[src/rtl/cpu_debug_stepper.sv]
// Hardware step controller for the CPU debug port: debounced button or periodic run requests
// issue a single pc_advance pulse, then the register file is swept into a snapshot buffer.
`timescale 1ns/1ps
module cpu_debug_stepper #(
  parameter int DEBOUNCE_CYCLES = 4,
  parameter int SETTLE_CYCLES   = 3,
  parameter int NUM_REGS        = 16,
  parameter int DATA_W          = 16,
  parameter int RUN_PERIOD      = 40
) (
  input  logic              clk,
  input  logic              rst_n,
  input  logic              step_btn,
  input  logic              run_en,
  input  logic              halt,
  input  logic [DATA_W-1:0] pc_in,
  input  logic [DATA_W-1:0] reg_out,
  output logic              pc_advance,
  output logic [3:0]        reg_index,
  input  logic [3:0]        snap_sel,
  output logic [DATA_W-1:0] snap_data,
  output logic [DATA_W-1:0] snap_pc,
  output logic              snap_valid,
  output logic              busy,
  output logic [15:0]       step_count
);

  localparam int DB_W  = $clog2(DEBOUNCE_CYCLES + 1);
  localparam int RP_W  = $clog2(RUN_PERIOD + 1);
  localparam int CNT_W = $clog2(NUM_REGS + SETTLE_CYCLES + 2);
  localparam int IDX_W = (NUM_REGS > 1) ? $clog2(NUM_REGS) : 1;

  localparam logic [2:0] S_IDLE   = 3'd0;
  localparam logic [2:0] S_PULSE  = 3'd1;
  localparam logic [2:0] S_SETTLE = 3'd2;
  localparam logic [2:0] S_SCAN   = 3'd3;
  localparam logic [2:0] S_DONE   = 3'd4;

  logic            btn_s1, btn_s2, deb_level, btn_req;
  logic [DB_W-1:0] deb_cnt;
  logic [RP_W-1:0] run_cnt;
  logic            run_wrap;
  logic            start;

  logic [2:0]        state;
  logic [CNT_W-1:0]  cnt;
  logic [DATA_W-1:0] snapshot [NUM_REGS];

  // Level only flips after DEBOUNCE_CYCLES consecutive samples disagreeing with it
  always_ff @(posedge clk or negedge rst_n) begin
    if (!rst_n) begin
      btn_s1    <= 1'b0;
      btn_s2    <= 1'b0;
      deb_level <= 1'b0;
      deb_cnt   <= '0;
      btn_req   <= 1'b0;
    end else begin
      btn_s1  <= step_btn;
      btn_s2  <= btn_s1;
      btn_req <= 1'b0;
      if (btn_s2 == deb_level) begin
        deb_cnt <= '0;
      end else if (deb_cnt == DB_W'(DEBOUNCE_CYCLES - 1)) begin
        deb_level <= btn_s2;
        deb_cnt   <= '0;
        btn_req   <= btn_s2;
      end else begin
        deb_cnt <= deb_cnt + DB_W'(1);
      end
    end
  end

  assign run_wrap = run_en && !halt && (run_cnt == RP_W'(RUN_PERIOD - 1));

  always_ff @(posedge clk or negedge rst_n) begin
    if (!rst_n) begin
      run_cnt <= '0;
    end else if (!run_en) begin
      run_cnt <= '0;
    end else if (!halt) begin
      run_cnt <= run_wrap ? '0 : run_cnt + RP_W'(1);
    end
  end

  assign start = (state == S_IDLE) && !halt && (btn_req || run_wrap);

  always_ff @(posedge clk or negedge rst_n) begin
    if (!rst_n) begin
      state      <= S_IDLE;
      cnt        <= '0;
      step_count <= '0;
      snap_pc    <= '0;
      snap_valid <= 1'b0;
      for (int unsigned i = 0; i < NUM_REGS; i++) snapshot[i] <= '0;
    end else begin
      case (state)
        S_IDLE: begin
          cnt <= '0;
          if (start) begin
            state      <= S_PULSE;
            snap_valid <= 1'b0;
          end
        end
        S_PULSE: begin
          step_count <= step_count + 16'd1;
          cnt        <= '0;
          state      <= S_SETTLE;
        end
        S_SETTLE: begin
          if (cnt == CNT_W'(SETTLE_CYCLES - 1)) begin
            cnt   <= '0;
            state <= S_SCAN;
          end else begin
            cnt <= cnt + CNT_W'(1);
          end
        end
        S_SCAN: begin
          if (cnt != '0) snapshot[IDX_W'(cnt - CNT_W'(1))] <= reg_out;
          // PC and valid are registered on entry to DONE so they are visible during DONE
          if (cnt == CNT_W'(NUM_REGS)) begin
            snap_pc    <= pc_in;
            snap_valid <= 1'b1;
            state      <= S_DONE;
          end else begin
            cnt <= cnt + CNT_W'(1);
          end
        end
        S_DONE: begin
          cnt   <= '0;
          state <= S_IDLE;
        end
        default: state <= S_IDLE;
      endcase
    end
  end

  always_comb begin
    reg_index = '0;
    if (state == S_SCAN) begin
      if (cnt < CNT_W'(NUM_REGS)) reg_index = 4'(cnt);
      else                        reg_index = 4'(NUM_REGS - 1);
    end
  end

  always_comb begin
    snap_data = '0;
    if (int'(snap_sel) < NUM_REGS) snap_data = snapshot[IDX_W'(snap_sel)];
  end

  assign pc_advance = (state == S_PULSE);
  assign busy       = (state != S_IDLE);

endmodule
[config.mk]
export PLATFORM = asap7
export DESIGN_NAME = cpu_debug_stepper
export DESIGN_NICKNAME = d
export VERILOG_FILES = /design/src/rtl/cpu_debug_stepper.sv
export SDC_FILE = /design/constraint.sdc
export NUM_CORES = 1
export LEC_CHECK = 0
export BUFFER_PORTS_ARGS = -buffer_cell BUFx4_ASAP7_75t_R
export CAP_MARGIN = 10
export CORE_MARGIN = 1.5
export CORE_UTILIZATION = 55
export CORNER = WC
export DETAILED_ROUTE_END_ITERATION = 10
export PLACE_DENSITY = 0.78
export RECOVER_POWER = 25
export SYNTH_ARGS = -nofsm -noshare
export SYNTH_HDL_FRONTEND = slang
export SYNTH_SLANG_ARGS = --single-unit
export TNS_END_PERCENT = 20
[constraint.sdc]
# times in ps, capacitances in fF
create_clock -name clk -period 380 [get_ports clk]
set_input_delay 57 -clock clk [delete_from_list [all_inputs] [get_ports clk]]
set_output_delay 57 -clock clk [all_outputs]
set_load 5 [all_outputs]
# == Yosys cells after proc, flatten, opt, wreduce, memory -nomap -nowiden ==
# Cells that the tools add are included.
# word_totals
regBits,310
inputBits,41
output_inout_bits,55
word_cells,97
# classes
add_sub_neg,5
order_cmp,4
n_eq_ne,14
n_mux,25
bitwise_logic,3
reduce_logical,19
# ops
cell,count
256-bit bitwise mux,1
16-bit binary-select mux with 4-bit select,1
16-bit demux with 4-bit select,1
16-bit 2-to-1 mux,3
6-bit 2-to-1 mux,3
"16-bit by 1-bit adder with 16-bit output, second input constant",1
3-bit 2-to-1 mux,5
5-bit one-hot mux with 3 select lines,1
3-bit one-hot mux with 4 select lines,1
"5-bit greater-or-equal comparator, second input constant",2
5-bit 2-to-1 mux,2
"2-bit inequality test, second input constant",5
4-bit NOT with 5-bit output,2
"3-bit by 2-bit == test with 1-bit output, second input constant",3
4-bit 2-to-1 mux,2
2-bit AND reduction,4
"6-bit by 1-bit adder with 6-bit output, second input constant",1
"6-bit == test, second input constant",1
3-bit AND reduction,2
3-bit nonzero test,2
"5-bit by 1-bit adder with 5-bit output, second input constant",1
"5-bit by 2-bit == test with 1-bit output, second input constant",1
"5-bit == test, second input constant",1
1-bit logical AND,5
16 further kinds,19

# == Depth between registers and ports, before layout ==
# Gate-level depths: netlist of the first run.
# depth
ltp_word,7
mapped_depth,8
ltp_nobuf,4

# == Worst setup path before layout of the first run ==
# Ideal clock, no wire load.
# synth_timing
path_kind,reg2reg
start,register state[1]
end,register snapshot[135] in the netlist's numbering
setup_ps,34.1
arrival_time_ps,383.3
t_required_ps,345.9
slack_ps,-37.4
path_stages_with_launch,9
path_buffers,4
period_less_slack_ps,417.4
cell_sequence,DFFASRHQNx1 > BUFx6f > OR2x2 > BUFx6f > OR5x1 > BUFx6f > BUFx12f > NAND2x1 > OA21x2
# synth_via
elab_chain_len,2
# synth_lines
item,line_no,rtl
from (decl),45,logic [2:0] state;
from (signal assigned),89,state <= S_IDLE;
from (signal assigned),100,state <= S_PULSE;
from (signal assigned),107,state <= S_SETTLE;
3-bit by 2-bit == test with 1-bit output,96,case (state)
2-bit AND reduction (no source line),n/a,
"to (signal, indexed assignment)",118,if (cnt != '0) snapshot[IDX_W'(cnt - CNT_W'(1))] <= reg_out;
to (decl),47,logic [DATA_W-1:0] snapshot [NUM_REGS];
# Every way passes these cells.
# A chain may end at the register's enable or synchronous reset.

# == Final worst setup path of the first run ==
# layout_timing
start,register state[1]
end,register snapshot[206] in the netlist's numbering
# Same word-level chain as after synthesis.

==> results.cfg, run 1 <==
[outcome]
status = complete, but fails checks
violations = slew limit, setup timing

[clocking]
htree_num_levels = 2
cts_made_buffers = 40
cts_tree = done
insertion_delay_ps = 149
cts_root_buffer = BUFx4
clock_path_buffers = 3
cts.sinks = 310
clk_pin_slew_ps = 22

[hold_path]
hp-class = input pin to register
min_delay_path_depth = 4

[die]
die_y_um = 23.8
initial_utilization_pct = 55.8
io_pins = 96
core_area_um2 = 427
core.rowCount = 76
die_x_um = 23.8
dieArea_um2 = 567

[synth]
synth_flop_cell = DFFASRHQNx1
yosys.cell_types.count = 32
synth-seq-cells = 310
synth-compound-area-share_pct = 20.7
ys_warn_count = 1
synth_fa_ha_area_share_pct = 0
synth_comb_area_leader = compound AO/OA/AOI/OAI gates
synthTopCellsByArea = DFFASRHQNx1 49%, NAND2x1 11%, OA21x2 7.5%
synthesis.area_um2 = 238
yosys.area_share.xor_xnor_pct = 1.14
syn_area_per_cell_um2 = 0.147
synth-seq-area-share_pct = 49.3
synth_top_area_share_pct = 49.3
yosysTopAreaCell = DFFASRHQNx1
ys_async_sr_fraction_pct = 100
synthCells = 1623
synthSimpleGateAreaFrac_pct = 19.1

[setup_path]
worstSetupEndpointType = register
r2r_cells = 8
crit_arrival_ps = 627
r2r_slack_ps = -129
worstPathRequired_ps = 498
path_class = register to register
start_kind = register
critPathMaxFanout = 9

[placement]
io_buffer_count = 95
dp_hpwl_mm = 3.45
place_congestion = 0.584

[pwr]
finalPower_mw = 3.83
leakagePower_nw = 3250
p_per_area_nw_per_um2 = 12600
ir_drop_mv = 5.37

[global_route]
grt_pass1_wl_mm = 8.96
grt_pass1_vias = 16564
gr-total-overflow = 0
track_usage_pct = 12.3
grt_max_degree = 60

[sta]
skew_ps = 14.0
period_needed_ps = 509
setup_viol = 322
rsz0062_at_grt = yes
final-hold-violation-count = 0
period_share_pct = 134
finalSetupTns_ps = -24827
setup_ws_ps = -129
slew_violations = 60
max_slew_margin_pct = -32.3
max_freq_mhz = 1960
tightestPinTransition_ps = 423

[route]
via_count = 18454
drt-initial-drc-count = 569
viasPerCell = 7.38
route.m4.wl_mm = 1.00
wl_per_cell_um = 2.44
wl_mm = 6.09
m3_length_mm = 3.05
drc_errors = 0
dr.pass1.iters = 4
wl_m2_mm = 1.81
ant_nets = 0

[finish]
layout.nets = 2365
syn_to_final_growth_pct = 28.1
antenna_cells = 0
drive_gt1_share_pct = 44.2

[flow_run]
cap_violations = 0
stage by stage:
stage | cell area (um^2) | setup WS [ps] | utilization (%) | cells | hold slack, ps
2_1_floorplan | 252 | -37.4 | - | 1932 | 28.8
3_3_place_gp | 265 | -63.7 | 62.0 | 2172 | 71.6
3_5_place_dp | 265 | -66.4 | 62.0 | 2172 | 73.4
4_1_cts | 299 | -133 | 70.1 | 2455 | 0.230
5_1_grt | 305 | -149 | 71.5 | 2501 | 3.00
6_report | 305 | -129 | 71.5 | 2501 | 14.7
logic make-up after synthesis:
group	count (synthesis)
DFF	310
buffers and inverters	323
other	1
AOI/OAI and AO/OA	462
and+or+nand+nor	510
xor gates and xnor gates	17
path summary, 6_finish.rpt:
kind                                 startpoint                        end
min reg2reg                    btn_s1$_DFF_PN0_           btn_s2$_DFF_PN0_
max in group asynchronous                 rst_n    snapshot[1]$_DFFE_PN0P_
min                                        halt     run_cnt[0]$_DFFE_PN0P_
min in group asynchronous                 rst_n  snapshot[133]$_DFFE_PN0P_
max reg2reg                state[1]$_DFFE_PN0P_  snapshot[206]$_DFFE_PN0P_
max                        state[1]$_DFFE_PN0P_  snapshot[206]$_DFFE_PN0P_
repair_timing:
item,in CTS,in global routing
setup buffers,98,41
gates cloned,14,5
hold endpoints to repair,417,19
pin swaps,94,48
hold buffers,105,3
setup endpoints to repair,325,348
layout by cell type, fill, tap and decap left out, types with 8 or more instances in the layout:
master / n
OA21x2: 175
NAND2x2: 34
AND2x2: 28
AND3x1: 38
NAND2x1: 277
BUFx12f: 19
OR3x1: 16
BUFx6f: 106
TIEHIx1: 310
BUFx4f: 14
AND2x4: 19
OR5x1: 9
BUFx3: 53
INVx1: 159
XNOR2x2: 14
AO21x1: 106
BUFx4: 46
OA211x2: 133
DFFASRHQNx1: 310
INVx2: 17
BUFx8: 38
OR4x1: 10
OAI21x1: 8
NOR2x1: 56
OA33x2: 32
BUFx2: 269
cells in the mapped netlist, types with 4 or more instances:
cell type	n
AND2x2	47
AND3x1	39
AND4x1	4
AO21x1	106
BUFx12f	18
BUFx2	77
BUFx3	32
BUFx6f	14
DFFASRHQNx1	310
INVx1	181
NAND2x1	311
NOR2x1	58
OA211x2	133
OA21x2	175
OA33x2	32
OAI21x1	8
OR2x2	7
OR3x1	16
OR4x1	11
OR5x1	12
XNOR2x2	14
layout make-up:
cell class | instances | area, um^2
Timing Repair inverter | 2 | 0.248
Multi-Input combinational cell | 990 | 101
Timing Repair Buffer | 488 | 50.1
Clock buffer | 65 | 9.13
Sequential cell | 310 | 118
Tap cell | 152 | 4.43
Clock inverter | 2 | 0.146
Inverter | 182 | 8.46
Fill cell | 1895 | 121
Tie cell | 310 | 13.6
metal layers:
metal  GRT usage [%]  share of wire [%]
M7                 0                  0
M6                 0              0.033
M5              3.22                3.6
M4              2.94                 16
M3              25.3                 50
M2              28.9                 30
flip-flops by register name, indices dropped and copies added, names as in the netlist:
signal,cells
btn_req,1
btn_s1,1
btn_s2,1
cnt,5
deb_cnt,3
deb_level,1
run_cnt,6
snap_pc,16
snap_valid,1
snapshot,256
state,3
step_count,16
power by group:
part	switching, mW	total, mW	internal, mW
Sequential	0.234	1.49	1.26
Combinational	0.734	1.73	0.993
Clock	0.265	0.610	0.345
worst max-delay path: stages (launching register included):
cell	delay, ps
DFFASRHQNx1	97
BUFx3	43
BUFx6f	28
BUFx6f	25
OR2x6	41
OR5x2	108
BUFx4	74
NAND2x1	23
OA21x2	36
(Power assumes the default switching activity.)
==> run 2, diff against run 1 <==
--- a/config.mk
+++ b/config.mk
@@ -7,12 +7,14 @@
 export LEC_CHECK = 0
 export BUFFER_PORTS_ARGS = -buffer_cell BUFx4_ASAP7_75t_R
 export CAP_MARGIN = 10
+export CORE_ASPECT_RATIO = 0.8
 export CORE_MARGIN = 1.5
 export CORE_UTILIZATION = 55
 export CORNER = WC
 export DETAILED_ROUTE_END_ITERATION = 10
 export PLACE_DENSITY = 0.78
 export RECOVER_POWER = 25
+export SETUP_SLACK_MARGIN = 5.0
 export SYNTH_ARGS = -nofsm -noshare
 export SYNTH_HDL_FRONTEND = slang
 export SYNTH_SLANG_ARGS = --single-unit
==> constraint.sdc (replaced) <==
# times in ps, capacitances in fF
create_clock -name clk -period 380 [get_ports clk]
set_input_delay 57 -clock clk [delete_from_list [all_inputs] [get_ports clk]]
set_output_delay 57 -clock clk [all_outputs]
set_load 1 [all_outputs]
==> run 2 against run 1 <==
  * The run ends with setup timing unresolved
  * Design area down 2.4%
  * Critical endpoint is now snap_data[8]
  * Largest power group unchanged
  * Setup slack better by 27 ps
  * Highest routed layer is now M5
  * Critical path depth down 3
==> results.cfg, run 2 (same netlist as run 1, synthesis figures left out) <==
[clocking]
clock_path_buffers = 3
cts.sinks = 310
cts_made_buffers = 18
htree_num_levels = 1
insertion_delay_ps = 128
cts_root_buffer = BUFx8
clk_pin_slew_ps = 29
cts_tree = done

[flow_run]
cap_violations = 0

[setup_path]
path_buf_inv = 2
critical_path.top_delay_family = compound AO/OA/AOI/OAI gates
path_class = register to output pin
crit_arrival_ps = 425
max_stage_delay_ps = 103
path_cells = INVx1, OA211x2, OA33x2, AND2x4, BUFx6f
r2r_cells = 7
r2r-start = state[0]$_DFFE_PN0P_
worstPathRequired_ps = 323
worstSetupStartpoint = snapshot[104]$_DFFE_PN0P_
start_kind = register
worstSetupEndpointType = output pin
r2r_slack_ps = -89
endpoint = snap_data[8]
cpMaxStageDelayCell = DFFASRHQNx1
critical_path_cell_count = 5
critPathMaxFanout = 2
r2r_end = snapshot[5]$_DFFE_PN0P_

[sta]
finalSetupTns_ps = -19106
setup_viol = 314
period_needed_ps = 482
tightestPinTransition_ps = 266
max_slew_margin_pct = 16.8
setup_ws_ps = -102
rsz0062_at_grt = yes
final-hold-violation-count = 0
period_share_pct = 127
timing.hold.ws_ps = 12.3
max_freq_mhz = 2080
slew_violations = 0
skew_ps = 13.6

[route]
drt-initial-drc-count = 611
viasPerCell = 7.57
wl_per_cell_um = 2.53
via_count = 18276
drc_errors = 0
ant_nets = 0
wl_mm = 6.10
dr.pass1.iters = 4

[finish]
ff_latch_area_um2 = 118
fillers = 1954
final_cell_mix = 310 x DFFASRHQNx1, 310 x TIEHIx1, 275 x NAND2x1
layout.nets = 2308
antenna_cells = 0
syn_to_final_growth_pct = 25.0
reg_top3 = snapshot (256), snap_pc (16), step_count (16)
regMostFlops = snapshot
drive_gt1_share_pct = 42.1
largest_reg_flops = 256
multiInputGateArea_um2 = 101

[pwr]
p_per_area_nw_per_um2 = 12500
ir_drop_mv = 4.57
leakagePower_nw = 3100

[global_route]
track_usage_pct = 12.1
grt_max_degree = 69
gr-total-overflow = 0
grt_pass1_vias = 16079
grt_pass1_wl_mm = 8.82

[die]
core_area_um2 = 426
die_x_um = 26.3
initial_utilization_pct = 55.9
io_pins = 96
core.rowCount = 68
die_y_um = 21.6
dieArea_um2 = 568

[placement]
dp_hpwl_mm = 3.53
place_congestion = 0.574
io_buffer_count = 95

[outcome]
status = complete, but fails checks
violations = setup timing

[hold_path]
hp-class = input pin to register
-- run 2: cell types whose count changed in the layout (fill, tap and decap cells not counted), moves of 6 or more --
cell | previous run | this run
BUFx4 | 46 | 64
INVx2 | 17 | 7
INVx1 | 159 | 170
BUFx12f | 19 | 12
INVx4 | 0 | 6
BUFx6f | 106 | 88
BUFx2 | 269 | 215
BUFx8 | 38 | 6
BUFx16f | 0 | 16
-- run 2: layout make-up --
class | instances | area share (%)
sequential | 310 | 39.5
tap | 136 | 1.33
tie | 310 | 4.55
timing repair buffer | 455 | 15.4
clock buffer | 24 | 2.18
multi-input combinational | 990 | 34.0
clock inverter | 8 | 0.235
inverter | 182 | 2.77
-- run 2: repair_timing --
item,4_1_cts,5_1_grt
hold endpoints to repair,296,0
setup endpoints to repair,313,325
setup buffers,110,53
hold buffers,57,0
pin swaps,137,79
cloned,11,8
-- run 2: through the flow --
| step | cell area, um^2 | worst slack (ps) | util (%) | total power, mW | cells |
|---|---|---|---|---|---|
| final | 298 | -102 | 69.9 | 3.73 | 2415 |
| after global routing | 298 | -110 | 69.9 | 3.83 | 2415 |
| after CTS | 290 | -104 | 68.1 | 3.59 | 2361 |
| after detailed placement | 264 | -52.3 | 61.9 | 2.81 | 2151 |
| after global placement | 264 | -47.9 | 61.9 | 2.79 | 2151 |
| after floorplan | 252 | -37.4 | - | 2.58 | 1932 |
-- run 2: report_power, final --
group | switching (mW) | internal [mW]
sequential | 0.235 | 1.26
combinational | 0.678 | 0.993
clock | 0.272 | 0.288
total | 1.18 | 2.54
-- run 2: tightest hold or removal path: stages --
cell and delay, ps:
BUFx2 21, BUFx4 42, OAI21x1 17, AND3x1 27
-- run 2: worst min path at each step --
stage	startpoint	to	depth (start not counted)
3_5_place_dp	btn_s1$_DFF_PN0_	btn_s2$_DFF_PN0_	1
5_1_grt	halt	run_cnt[1]$_DFFE_PN0P_	4
4_1_cts	rst_n	snapshot[245]$_DFFE_PN0P_	3
2_1_floorplan	rst_n	btn_req$_DFF_PN0_	0
6_report	halt	run_cnt[1]$_DFFE_PN0P_	4
3_3_place_gp	btn_s1$_DFF_PN0_	btn_s2$_DFF_PN0_	1
-- run 2: layer usage --
metal,up-vias,routed length [um],track usage [%]
M6,0,0,0
M1,6364,-,-
M4,180,932,2.44
M3,1689,3090,25.9
M5,0,197,2.03
M2,10043,1880,28.3
M7,-,0,0
